==> config.mk <==
export PLATFORM = asap7
export DESIGN_NAME = vram_cpu_write_buffer
export DESIGN_NICKNAME = d
export VERILOG_FILES = /design/src/rtl/vram_cpu_write_buffer.sv
export SDC_FILE = /design/constraint.sdc
export NUM_CORES = 1
export LEC_CHECK = 0
export ABC_AREA = 0
export BUFFER_PORTS_ARGS = -buffer_cell BUFx2_ASAP7_75t_R
export CORE_MARGIN = 1.5
export CORE_UTILIZATION = 41
export CORNER = BC
export DETAILED_ROUTE_END_ITERATION = 6
export REMOVE_ABC_BUFFERS = 1
export SYNTH_ARGS = -nofsm -noshare
export SYNTH_HDL_FRONTEND = slang
export SYNTH_SLANG_ARGS = --single-unit
==> constraint.sdc <==
# times in ps, capacitances in fF
create_clock -name pixClk -period 215 [get_ports pixClk]
set_input_delay 21.5 -clock pixClk [delete_from_list [all_inputs] [get_ports pixClk]]
set_output_delay 21.5 -clock pixClk [all_outputs]
set_load 2 [all_outputs]
==> src/rtl/vram_cpu_write_buffer.sv <==
// CPU-side front end for the VRAM sequencer, entirely on pixClk.
// Synchronises 68030 strobes, posts writes through a FIFO and orders reads behind them.
module vram_cpu_write_buffer #(
    parameter int unsigned DEPTH       = 4,
    parameter int unsigned SYNC_STAGES = 2
) (
    input  logic                   pixClk,
    input  logic                   reset,
    input  logic                   nCpuCE,
    input  logic                   nCpuDS,
    input  logic                   cpuRnW,
    input  logic [15:0]            cpuAddr,
    input  logic [7:0]             cpuDataIn,
    output logic [7:0]             cpuDataOut,
    output logic                   cpuDataOe,
    output logic                   nCpuDSACKOut,
    output logic                   wrReq,
    output logic [15:0]            wrAddr,
    output logic [7:0]             wrData,
    input  logic                   wrGrant,
    output logic                   rdReq,
    output logic [15:0]            rdAddr,
    input  logic                   rdGrant,
    input  logic [7:0]             rdData,
    output logic [$clog2(DEPTH):0] fifoCount
);
    localparam int unsigned ADDR_W = 16;
    localparam int unsigned DATA_W = 8;
    localparam int unsigned PTR_W  = $clog2(DEPTH);
    localparam int unsigned CNT_W  = PTR_W + 1;

    typedef enum logic [2:0] {
        IDLE   = 3'd0,
        FULL   = 3'd1,
        RDWAIT = 3'd2,
        RDREQ  = 3'd3,
        ACK    = 3'd4
    } state_t;

    state_t state;
    state_t state_next;

    logic [SYNC_STAGES-1:0] ce_sync;
    logic [SYNC_STAGES-1:0] ds_sync;
    logic                   ce_s;
    logic                   ds_s;
    logic                   strobe;

    logic [ADDR_W-1:0] addr_mem [DEPTH];
    logic [DATA_W-1:0] data_mem [DEPTH];
    logic [PTR_W-1:0]  wr_ptr;
    logic [PTR_W-1:0]  rd_ptr;
    logic [CNT_W-1:0]  count;
    logic              full;
    logic              pop;

    logic              push;
    logic              push_from_hold;
    logic              latch_write;
    logic              latch_read;
    logic              load_rd_data;
    logic [ADDR_W-1:0] push_addr;
    logic [DATA_W-1:0] push_data;
    logic [ADDR_W-1:0] hold_addr;
    logic [DATA_W-1:0] hold_data;
    logic              is_read;

    // Strobe synchronisers; idle level is high so reset looks like a negated bus.
    always_ff @(posedge pixClk or posedge reset) begin
        if (reset) begin
            ce_sync <= '1;
            ds_sync <= '1;
        end else begin
            ce_sync <= {ce_sync[SYNC_STAGES-2:0], nCpuCE};
            ds_sync <= {ds_sync[SYNC_STAGES-2:0], nCpuDS};
        end
    end

    assign ce_s   = ce_sync[SYNC_STAGES-1];
    assign ds_s   = ds_sync[SYNC_STAGES-1];
    assign strobe = !ce_s && !ds_s;

    assign full  = (count == CNT_W'(DEPTH));
    assign pop   = wrGrant && (count != '0);
    assign wrReq = (count != '0);

    assign wrAddr    = addr_mem[rd_ptr];
    assign wrData    = data_mem[rd_ptr];
    assign fifoCount = count;

    assign push_addr = push_from_hold ? hold_addr : cpuAddr;
    assign push_data = push_from_hold ? hold_data : cpuDataIn;

    // State register.
    always_ff @(posedge pixClk or posedge reset) begin
        if (reset) begin
            state <= IDLE;
        end else begin
            state <= state_next;
        end
    end

    // Next-state and FIFO/datapath strobes.
    always_comb begin
        state_next     = state;
        push           = 1'b0;
        push_from_hold = 1'b0;
        latch_write    = 1'b0;
        latch_read     = 1'b0;
        load_rd_data   = 1'b0;
        case (state)
            IDLE: begin
                if (strobe) begin
                    if (cpuRnW) begin
                        latch_read = 1'b1;
                        state_next = RDWAIT;
                    end else if (!full) begin
                        push       = 1'b1;
                        state_next = ACK;
                    end else begin
                        latch_write = 1'b1;
                        state_next  = FULL;
                    end
                end
            end
            FULL: begin
                if (!strobe) begin
                    state_next = IDLE;
                end else if (!full || pop) begin
                    push           = 1'b1;
                    push_from_hold = 1'b1;
                    state_next     = ACK;
                end
            end
            RDWAIT: begin
                if (!strobe) begin
                    state_next = IDLE;
                end else if ((count == '0) && !wrGrant) begin
                    state_next = RDREQ;
                end
            end
            RDREQ: begin
                // The sequencer is committed once asked, so strobe loss is ignored here.
                if (rdGrant) begin
                    load_rd_data = 1'b1;
                    state_next   = ACK;
                end
            end
            ACK: begin
                if (ds_s) begin
                    state_next = IDLE;
                end
            end
            default: state_next = IDLE;
        endcase
    end

    // FIFO pointers and occupancy.
    always_ff @(posedge pixClk or posedge reset) begin
        if (reset) begin
            wr_ptr <= '0;
            rd_ptr <= '0;
            count  <= '0;
        end else begin
            if (push) begin
                wr_ptr <= wr_ptr + PTR_W'(1);
            end
            if (pop) begin
                rd_ptr <= rd_ptr + PTR_W'(1);
            end
            case ({push, pop})
                2'b10:   count <= count + CNT_W'(1);
                2'b01:   count <= count - CNT_W'(1);
                default: count <= count;
            endcase
        end
    end

    // FIFO storage; a full push can only happen alongside a pop, so overwriting the head is safe.
    always_ff @(posedge pixClk) begin
        if (push) begin
            addr_mem[wr_ptr] <= push_addr;
            data_mem[wr_ptr] <= push_data;
        end
    end

    // Cycle capture, read request and read data return.
    always_ff @(posedge pixClk or posedge reset) begin
        if (reset) begin
            is_read    <= 1'b0;
            hold_addr  <= '0;
            hold_data  <= '0;
            rdAddr     <= '0;
            rdReq      <= 1'b0;
            cpuDataOut <= '0;
        end else begin
            if (state == IDLE && strobe) begin
                is_read <= cpuRnW;
            end
            if (latch_write) begin
                hold_addr <= cpuAddr;
                hold_data <= cpuDataIn;
            end
            if (latch_read) begin
                rdAddr <= cpuAddr;
            end
            rdReq <= (state_next == RDREQ);
            if (load_rd_data) begin
                cpuDataOut <= rdData;
            end
        end
    end

    // Raw strobes let DSACK and the data driver drop the moment the CPU negates.
    assign nCpuDSACKOut = !(state == ACK && !nCpuCE && !nCpuDS);
    assign cpuDataOe    = (state == ACK) && is_read && !nCpuCE && !nCpuDS;

endmodule

# Word-level counts from Yosys, hierarchy flattened
# Memory sizes are Yosys's and may differ from the RTL's.
# Cells that the tools add are included.
# op_classes
add_sub_neg	4
mul	0
div	0
n_lt_le_gt_ge	0
n_eq_ne	8
shifts	0
mux	31
bitwise_logic	0
reduce_logical	21
# op_table
op	n
$mux W3	9
$mux W1	17
$mux W16	1
$pmux W3 S5	1
$eq A3 B2 Y1 const B	3
$logic_and A1 B1 Y1	9
$mux W8	1
$logic_not A1 Y1	7
$eq A3 B3 Y1 const B	2
$logic_not A3 Y1	2
$pmux W3 S2	1
$add A2 B1 Y2 const B	2
$add A3 B1 Y3 const B	1
$eq A3 B1 Y1 const B	1
$reduce_bool A3 Y1	1
$sub A3 B1 Y3 const B	1
$eq A2 B1 Y1 const B	1
$eq A2 B2 Y1 const B	1
$pmux W1 S2	1
$reduce_bool A2 Y1	1
$logic_or A1 B1 Y1	1
# word_totals
regBits	64
latch_bits	0
mem_bits_rw	96
romBits	0
inputBits	39
out_inout_bits	55
elab_cells	78
n_memories	2
# mem_list
memory	words	word_bits	read_ports	rd_clocked_by_memory_dff	write_ports	line	source
addr_mem	4	16	1	0	1	49	logic [ADDR_W-1:0] addr_mem [DEPTH];
data_mem	4	8	1	0	1	50	logic [DATA_W-1:0] data_mem [DEPTH];

# Logic depth before layout (Yosys ltp)
# Gate-level depths: netlist of the first run.
# depth
ltp_word	8
ltp_mapped	7
mapped_depth_nobuf	5

# Least setup slack after synthesis of the first run
# No wires, ideal clock.
# synth_path
path_type	reg2reg
start	register state[2]
end	memory addr_mem[3][0]
setup_time_ps	15.0
t_arrival_ps	183.7
t_required_ps	200.0
path_slack_ps	16.2
path_stages_with_launch	8
n_path_buf	2
period_less_slack_ps	198.8
cell_sequence	DFFASRHQNx1 -> NAND3x2 -> OR4x1 -> BUFx6f -> AO211x2 -> BUFx4f -> NAND2x1 -> OA21x2
# synth_via
elab_chain_len	4
word_cells_on_any_way	7
cone_classes	eq/ne (1); mux (5); reduce/logical (1)
# synth_lines
element	line	source
from (decl)	40	state_t state;
from (signal assigned)	99	state <= state_next;
$eq A3 B1 Y1 or $logic_not A3 Y1 (tied branches)	111	case (state)
$pmux W1 S2	111	
$mux W1	181	if (push) begin
$mux W1 (not written as such)	182	addr_mem[wr_ptr] <= push_addr;
to (decl)	49	
# Several ways; a longest one is shown, not always the timed one.

# Final worst setup path of the first run
# layout_path
start	register rd_ptr[1]
end	output port wrData[5]
# layout_via
elab_chain_len	1
# layout_lines
element	line	source
from (decl)	52	logic [PTR_W-1:0] rd_ptr;
from (signal assigned)	169	rd_ptr <= rd_ptr + PTR_W'(1);
$mem_v2 Z4 W8	-	
to (decl)	19	output logic [7:0] wrData,
# No other way between the ends.

==> impl_metrics.json, run 1 <==
{
  "start_util_pct": 41.7,
  "status": "complete, but fails checks",
  "drtIter0Drc": 136,
  "ios": 94,
  "die_w_um": 19.8,
  "timing.fmax_mhz": 4090,
  "die_y_um": 19.8,
  "ant_nets": 0,
  "place_hpwl_um": 1640,
  "tightest_slew_ps": 132,
  "rsz0062_at_grt": "yes",
  "busiest_layer": "M2",
  "min_period_over_period_pct": 114,
  "fin_skew_ps": 5.05,
  "hold_violations": 0,
  "hold_path_depth": 4,
  "drv_cap": 0,
  "grt_max_degree": 65,
  "grt_pass1_vias": 7626,
  "p_leak_nw": 82.4,
  "wl_um": 2460,
  "power_mw": 5.74,
  "yosysTopAreaCell": "DFFHQNx1",
  "cp_max_fo": 24,
  "fillers": 1473,
  "synth.distinct_cells": 33,
  "clk_latency_ps": 64,
  "avgSynthCellArea_um2": 0.135,
  "power.density_nw_per_um2": 40500,
  "grt_pass1_wl_um": 3900,
  "ys_top_cells_by_area": "DFFHQNx1, DFFASRHQNx1, OA21x2",
  "cts_root_buf": "BUFx4",
  "cts_buffers": 17,
  "ys_warn_count": 1,
  "final_core_util_pct": 51.4,
  "grt_overflow": 0,
  "die_area_um2": 390,
  "grt_use_m2_pct": 18.7,
  "dr.pass1.iters": 4,
  "synth_top_area_share_pct": 24.3,
  "setup_ws_ps": -29.4,
  "setup_viol": 24,
  "cp-startpoint": "rd_ptr[1]",
  "r2r_cells": 7,
  "layout_commonest_cell": "BUFx2",
  "clk_pin_slew_worst_paths_ps": 16,
  "regArea_um2": 52.3,
  "cts_sinks": 160,
  "drt-vias-per-instance": 6.52,
  "drc": 0,
  "slew_headroom_pct": 58.7,
  "diodes": 0,
  "hold_start": "cpuAddr[4]",
  "drive_gt1_share_pct": 45.4,
  "fin_nets": 1170,
  "m3_usage_pct": 15.2,
  "ys_async_sr_fraction_pct": 40.0,
  "htree_levels": 4,
  "violations": "setup timing",
  "core_um2": 276,
  "reg2reg_slack_ps": 6,
  "cp.required_ps": 194,
  "multiInputGateArea_um2": 50.5,
  "end_kind": "primary output",
  "m4_usage_pct": 2.61,
  "ys.flop_type": "DFFHQNx1",
  "period_minus_slack_ps": 244,
  "synth_cells": 851,
  "globalplace.congestion": 0.554,
  "vias": 8253,
  "cts_tree": "done",
  "track_usage_pct": 7.76,
  "critPathLaunchType": "register",
  "synth-seq-cells": 160,
  "regToRegStartpoint": "state[2]",
  "hp-class": "input pin to register",
  "final_cell_mix": "BUFx2, OA21x2, NAND2x1, INVx1, DFFHQNx1",
  "ir_drop_mv": 10.5,
  "path_class": "register to primary output",
  "worst_hold_slack_ps": 0.767,
  "area_growth_pct": 23.1,
  "synth-seq-area-share_pct": 45.4,
  "portBuffers": 93,
  "synth_area_um2": 115,
  "row_count": 61,
  "wl_per_cell_um": 1.95,
  "crit_arrival_ps": 223,
  "cts_buffer_depth": 2,
  "finalMaxSlewViolations": 0
}
==> layout make-up <==
class                      count  share of cell area, %
sequential                   160                   36.9
multi-input combinational    516                   35.6
timing repair buffer         257                   15.0
inverter                     115                   3.58
clock buffer                  21                   3.28
tap                          122                   2.51
tie                           64                   1.98
clock inverter                11                   1.19
==> registers in the layout, indices dropped and copies added, names as in the netlist <==
| signal | count |
|---|---|
| wr_ptr | 2 |
| rd_ptr | 2 |
| rdReq | 1 |
| state | 3 |
| cpuDataOut | 8 |
| rdAddr | 16 |
| ds_sync | 2 |
| is_read | 1 |
| ce_sync | 2 |
| hold_addr | 16 |
| data_mem | 32 |
| hold_data | 8 |
| addr_mem | 64 |
| fifoCount | 3 |
==> cell usage after synthesis, types with 5 or more instances <==
cell type      n
BUFx3         11
AO21x2        20
XNOR2x2        6
OA211x2       26
NAND2x1      128
OA21x2       145
DFFHQNx1      96
NOR2x1        27
BUFx6f         5
BUFx2         25
OR2x2         11
INVx1        113
BUFx12f       12
AO211x2        6
BUFx4f         6
AO21x1        94
AND3x1        28
DFFASRHQNx1   64
OR3x1          9
==> report_power, final <==
| part | leakage (nW) | switching (mW) | internal [mW] |
|---|---|---|---|
| clock network | 5.34 | 0.491 | 0.651 |
| logic | 55.9 | 1.02 | 1.45 |
| registers | 21.2 | 0.321 | 1.80 |
| total | 82.4 | 1.83 | 3.90 |
==> path summary, 6_finish.rpt <==
| kind | end |
|---|---|
| setup / recovery | wrData[5] |
| hold / removal | rdAddr[4] |
| setup reg to reg | hold_data[2] |
| hold reg to reg | ce_sync[1] |
| max in group asynchronous | ds_sync[0] |
| min in group asynchronous | rdAddr[12] |
==> routing by layer <==
metal  share of wire, %  routed length [µm]
M2                   41                1020
M4                  9.7                 238
M5                  1.9                  47
M6                    0                   0
M3                   47                1160
M7                    0                   0
==> repair_timing <==
item,in CTS,in global routing
hold endpoints to repair,205,12
gates resized for setup,15,11
hold buffers,98,8
setup endpoints to repair,26,47
setup buffers,4,3
pin swaps,1,1
==> metrics by stage <==
| stage | setup slack, ps | cell area [µm²] | setup TNS, ps | cells |
|---|---|---|---|---|
| after floorplan | -139 | 110 | -10331 | 855 |
| after global placement | 8.93 | 126 | 0 | 1121 |
| after detailed placement | 7.65 | 126 | 0 | 1121 |
| after CTS | -27.7 | 141 | -611 | 1255 |
| after global routing | -36.8 | 142 | -799 | 1266 |
| final | -29.4 | 142 | -585 | 1266 |
==> cell families after synthesis <==
family | after synthesis | synth area share, %
flip-flops | 160 | 45.4
AO/OA/AOI/OAI | 294 | 26.0
buffers and inverters | 174 | 10.8
XOR/XNOR | 7 | 0.975
other | 1 | 0.0380
AND/OR/NAND/NOR | 215 | 16.8
==> worst max-delay path, cell delays in order (launching register included) <==
cell and delay (ps):
DFFASRHQNx1 46, BUFx6f 20, BUFx12f 20, NAND2x1 7
OA211x2 25, AO21x1 16, BUFx3 14
Note: power is estimated with default switching activity, not from simulation.
==> inputs of run 2 (changes only) <==
--- a/config.mk
+++ b/config.mk
@@ -10,7 +10,9 @@
 export CORE_MARGIN = 1.5
 export CORE_UTILIZATION = 41
 export CORNER = BC
+export CTS_BUF_LIST = BUFx4_ASAP7_75t_R BUFx8_ASAP7_75t_R
 export DETAILED_ROUTE_END_ITERATION = 6
+export MAX_ROUTING_LAYER = M5
 export REMOVE_ABC_BUFFERS = 1
 export SYNTH_ARGS = -nofsm -noshare
 export SYNTH_HDL_FRONTEND = slang
==> run 2 against run 1 <==
  * The run still ends with setup timing unresolved
  * Clock-buffer cell count did not move
  * Critical path depth did not move
  * Sequential power about the same
  * Cell count down 2.6%
  * Highest routed layer unchanged
  * Via count down 1.4%
  * Fmax rose by 2.9%
  * Clock power is 26% lower
  * Utilization fell by 1.6 points
  * Total power is 5.4% lower
  * Die area is the same
  * Global-route usage is 2.2 points higher
==> impl_metrics.json, run 2 (synthesis results as in run 1) <==
{
  "htree_levels": 4,
  "wl_um": 2440,
  "tightest_slew_ps": 108,
  "drtIter0Drc": 188,
  "setup_ws_ps": -22.6,
  "cts_root_buf": "BUFx4",
  "fin_nets": 1138,
  "worst_hold_slack_ps": 3.09,
  "dp_worst_setup_slack_ps": 9.48,
  "ir_drop_mv": 10.1,
  "drt-vias-per-instance": 6.60,
  "reg_top3": "addr_mem (64), data_mem (32)",
  "clk_pin_slew_worst_paths_ps": 15,
  "core_um2": 276,
  "p_leak_nw": 79.0,
  "timing.fmax_mhz": 4210,
  "min_period_over_period_pct": 111,
  "final_cell_mix": "BUFx2, OA21x2, NAND2x1, INVx1, DFFHQNx1",
  "grt_max_degree": 65,
  "die_w_um": 19.8,
  "die_area_um2": 390,
  "path_class": "register to primary output",
  "slew_headroom_pct": 66.2,
  "fillers": 1460,
  "hold_violations": 0,
  "cts_buffers": 17,
  "fin_skew_ps": 4.10,
  "status": "complete, but fails checks",
  "globalplace.congestion": 0.598,
  "end_kind": "primary output",
  "cp_max_fo": 9,
  "start_util_pct": 41.7,
  "period_minus_slack_ps": 238,
  "power.density_nw_per_um2": 39500,
  "track_usage_pct": 10.0,
  "power_mw": 5.42,
  "hp-class": "input pin to async pin",
  "cts_sinks": 160,
  "vias": 8135,
  "violations": "setup timing",
  "ios": 94,
  "cp.required_ps": 194,
  "clk_latency_ps": 59,
  "portBuffers": 93,
  "largest_register_ffs": 64,
  "rsz0062_at_grt": "yes",
  "diodes": 0,
  "wl_per_cell_um": 1.98,
  "drc": 0,
  "dr.pass1.iters": 4,
  "crit_arrival_ps": 216,
  "critPathLaunchType": "register",
  "row_count": 61,
  "drv_cap": 0,
  "area_growth_pct": 19.3,
  "drive_gt1_share_pct": 43.7,
  "grt_pass1_wl_um": 3820,
  "cts_tree": "done",
  "finalMaxSlewViolations": 0,
  "tns_ps": -477,
  "layout_commonest_cell": "BUFx2",
  "largest_register": "addr_mem",
  "grt_overflow": 0,
  "place_hpwl_um": 1630,
  "cts_buffer_depth": 2,
  "grt_pass1_vias": 7319,
  "setup_viol": 24,
  "ant_nets": 0,
  "die_y_um": 19.8
}
[run 2: what timing repair did]
| item | 4_1_cts | 5_1_grt |
|---|---|---|
| pin swaps | 0 | 1 |
| cloned | 1 | 0 |
| setup endpoints to repair | 26 | 38 |
| gates resized for setup | 20 | 6 |
| endpoints found under the hold margin | 171 | 1 |
| setup buffers | 4 | 0 |
| hold buffers | 75 | 1 |
[run 2: final timing paths]
check | startpoint | to | slack, ps | cells past startpoint
worst max-delay path | rd_ptr[1] | wrAddr[10] | -23 | 6
worst min-delay path | reset | rdAddr[12] | 3 | 5
worst max register to register | state[2] | data_mem[2][5] | 9 | 7
worst min register to register | ce_sync[0] | ce_sync[1] | 30 | 1
max in group asynchronous | reset | ds_sync[1] | 161 | 5
min in group pixClk | cpuAddr[15] | rdAddr[15] | 3 | 4
[run 2: area by class of cell]
| class | instances | area, µm² | area share, % |
|---|---|---|---|
| timing repair buffer | 225 | 18.9 | 13.8 |
| clock buffer | 21 | 3.31 | 2.41 |
| tap | 122 | 3.56 | 2.59 |
| tie | 64 | 2.80 | 2.04 |
| sequential | 160 | 52.3 | 38.1 |
| inverter | 115 | 5.07 | 3.70 |
| clock inverter | 10 | 0.831 | 0.605 |
| multi-input combinational | 516 | 50.6 | 36.8 |
[run 2: through the flow]
| stage | instances | cell area, µm² | utilization, % |
|---|---|---|---|
| 2_1_floorplan | 855 | 110 | - |
| 3_3_place_gp | 1121 | 126 | 45.8 |
| 3_5_place_dp | 1121 | 126 | 45.8 |
| 4_1_cts | 1232 | 137 | 49.7 |
| 5_1_grt | 1233 | 137 | 49.8 |
| 6_report | 1233 | 137 | 49.8 |
[run 2: power by group]
part,switching [mW],total (mW),internal [mW]
Sequential,0.324,2.12,1.80
Combinational,1.02,2.45,1.44
Clock,0.431,0.849,0.419
Total,1.77,5.42,3.65
[run 2: metal layers]
layer / GRT usage (%) / wire length [µm] / vias to the layer above
M1: - / - / 3199
M2: 19.1 / 1030 / 4513
M3: 14.5 / 1120 / 372
M4: 2.25 / 233 / 51
M5: 1.80 / 57 / 0
M6: - / 0 / 0
M7: - / 0 / -
[run 2: critical path, cell delays in order (launching register included)]
cell and delay (ps):
DFFASRHQNx1 45, BUFx6f 20, BUFx3 19, NAND2x1 6, OA211x2 25, AO21x1 19, BUFx2 17
==> inputs of run 3 (changes only) <==
--- a/config.mk
+++ b/config.mk
@@ -10,8 +10,8 @@
 export CORE_MARGIN = 1.5
 export CORE_UTILIZATION = 41
 export CORNER = BC
-export CTS_BUF_LIST = BUFx4_ASAP7_75t_R BUFx8_ASAP7_75t_R
 export DETAILED_ROUTE_END_ITERATION = 6
+export GPL_ROUTABILITY_DRIVEN = 0
 export MAX_ROUTING_LAYER = M5
 export REMOVE_ABC_BUFFERS = 1
 export SYNTH_ARGS = -nofsm -noshare
==> constraint.sdc (replaced) <==
# times in ps, capacitances in fF
create_clock -name pixClk -period 196 [get_ports pixClk]
set_input_delay 19.6 -clock pixClk [delete_from_list [all_inputs] [get_ports pixClk]]
set_output_delay 19.6 -clock pixClk [all_outputs]
set_load 2 [all_outputs]
==> run 3 against run 2 <==
  * The run still ends with setup timing unresolved
  * Via count up 8.7%
  * Die area unchanged
  * Clock-buffer cell count down 1
  * Cell area up 12%
  * Sequential power up 13%
  * Worst setup slack worse by 22 ps
  * Utilization up 5.9 points
  * Non-clock buffer count up 88
==> impl_metrics.json, run 3 (synthesis results as in run 1) <==
{
  "slew_headroom_pct": 77.7,
  "drt-vias-per-instance": 6.69,
  "wl_m4_um": 301,
  "placed_cells": 1133,
  "cts_root_buf": "BUFx4",
  "cts_tree": "done",
  "diodes": 0,
  "start_util_pct": 41.7,
  "layout_commonest_cell": "BUFx2",
  "tightest_slew_ps": 71.5,
  "end_kind": "primary output",
  "largest_register": "addr_mem",
  "row_count": 61,
  "core_um2": 276,
  "die_y_um": 19.8,
  "cp.required_ps": 176,
  "largest_register_ffs": 64,
  "grt_pass1_vias": 7672,
  "clk_latency_ps": 64,
  "ios": 94,
  "portBuffers": 93,
  "fin_skew_ps": 4.40,
  "rsz0062_at_grt": "yes",
  "cp_max_fo": 9,
  "reg2reg_slack_ps": -25,
  "m2_length_um": 1140,
  "timing.fmax_mhz": 4160,
  "final_cells": 1322,
  "grt_pass1_wl_um": 4080,
  "dp_worst_setup_slack_ps": -3.08,
  "wl_per_cell_um": 2.18,
  "critPathLaunchType": "register",
  "crit_arrival_ps": 221,
  "final_cell_mix": "BUFx2, OA21x2, INVx1, DFFHQNx1, AO21x1",
  "power.density_nw_per_um2": 43300,
  "cp-startpoint": "rd_ptr[1]",
  "hp-class": "input pin to register",
  "r2r_end": "data_mem[1][6]",
  "crit_end": "wrAddr[1]",
  "status": "complete, but fails checks",
  "ant_nets": 0,
  "area_growth_pct": 33.3,
  "power_mw": 6.64,
  "path_class": "register to primary output",
  "htree_levels": 4,
  "wl_m3_um": 1400,
  "violations": "setup timing",
  "grt_overflow": 0,
  "cts_sinks": 160,
  "period_minus_slack_ps": 240,
  "wl_um": 2890,
  "fin_nets": 1226,
  "cts_buffer_depth": 2,
  "r2r_cells": 9,
  "p_leak_nw": 101,
  "place_hpwl_um": 1690,
  "drtIter0Drc": 195,
  "reg_top3": "addr_mem (64), data_mem (32)",
  "cts_buffers": 17,
  "dr.pass1.iters": 4,
  "fin_area_um2": 153,
  "drive_gt1_share_pct": 52.7,
  "setup_viol": 127,
  "clk_pin_slew_worst_paths_ps": 15,
  "setup_ws_ps": -44.2,
  "grt_max_degree": 36,
  "ir_drop_mv": 12.6,
  "min_period_over_period_pct": 123,
  "placed_cell_area_um2": 128,
  "hold_violations": 0,
  "die_area_um2": 390,
  "track_usage_pct": 10.7,
  "die_w_um": 19.8,
  "finalMaxSlewViolations": 0,
  "vias": 8845,
  "drc": 0,
  "regToRegStartpoint": "state[2]",
  "drv_cap": 0
}
[run 3: changes by cell type in the layout (fill, tap and decap cells not counted), moves of 4 or more]
cell and change:
BUFx3 +31, BUFx4 -4, AO21x1 -4, BUFx12f +10
AO21x2 +4, BUFx6f +30, NAND2x2 +48, BUFx2 +14
BUFx8 -16, NAND2x1 -48, BUFx10 +16
[run 3: per-layer routing]
| metal | up-vias | part of all wire (%) | global-route usage (%) |
|---|---|---|---|
| M1 | 3376 | - | - |
| M2 | 4891 | 39 | 20.1 |
| M3 | 521 | 48 | 16.0 |
| M4 | 57 | 10 | 2.56 |
| M5 | 0 | 1.8 | 1.57 |
| M6 | 0 | 0 | - |
| M7 | - | 0 | - |
[run 3: layout make-up]
type | instances | area (µm²)
Tap cell | 122 | 3.56
Inverter | 115 | 5.12
Clock buffer | 20 | 4.27
Sequential cell | 160 | 52.3
Clock inverter | 12 | 1.79
Timing Repair Buffer | 313 | 30.0
Multi-Input combinational cell | 516 | 53.7
Fill cell | 1435 | 122
Tie cell | 64 | 2.80
[run 3: where the power goes]
part	internal, mW	switching (mW)
clock network	0.662	0.546
registers	1.97	0.427
logic	1.83	1.20
total	4.46	2.18
[run 3: through the flow]
| step | utilization, % | hold slack [ps] | setup TNS, ps |
|---|---|---|---|
| 2_1_floorplan | - | 9.63 | -13473 |
| 3_3_place_gp | 46.4 | 21.6 | -13.0 |
| 3_5_place_dp | 46.4 | 21.7 | -31.8 |
| 4_1_cts | 52.5 | 0.952 | -1019 |
| 5_1_grt | 55.7 | 0.103 | -3247 |
| 6_report | 55.7 | 2.53 | -2603 |
[run 3: repair_timing]
action,4_1_cts,5_1_grt
setup endpoints to repair,58,167
resized for setup,56,120
hold buffers,103,0
cloned,5,19
hold endpoints to repair,179,0
pin swaps,9,20
setup buffers,11,22
[run 3: worst min-delay path by stage]
stage                   start  depth (start not counted)            end  slack (ps)
floorplan              nCpuCE                          0     ce_sync[0]          10
global placement       nCpuDS                          1     ds_sync[0]          22
detailed placement     nCpuDS                          1     ds_sync[0]          22
CTS                 rdData[1]                          5  cpuDataOut[1]           1
global route        rdData[2]                          5  cpuDataOut[2]         0.1
finish              rdData[2]                          5  cpuDataOut[2]           3
[run 3: critical path: stages, from the launching register on]
cell and delay [ps]:
DFFASRHQNx1 46, BUFx6f 23, BUFx12f 18, NAND2x1 6
OA211x2 26, AO21x1 17, BUFx3 15
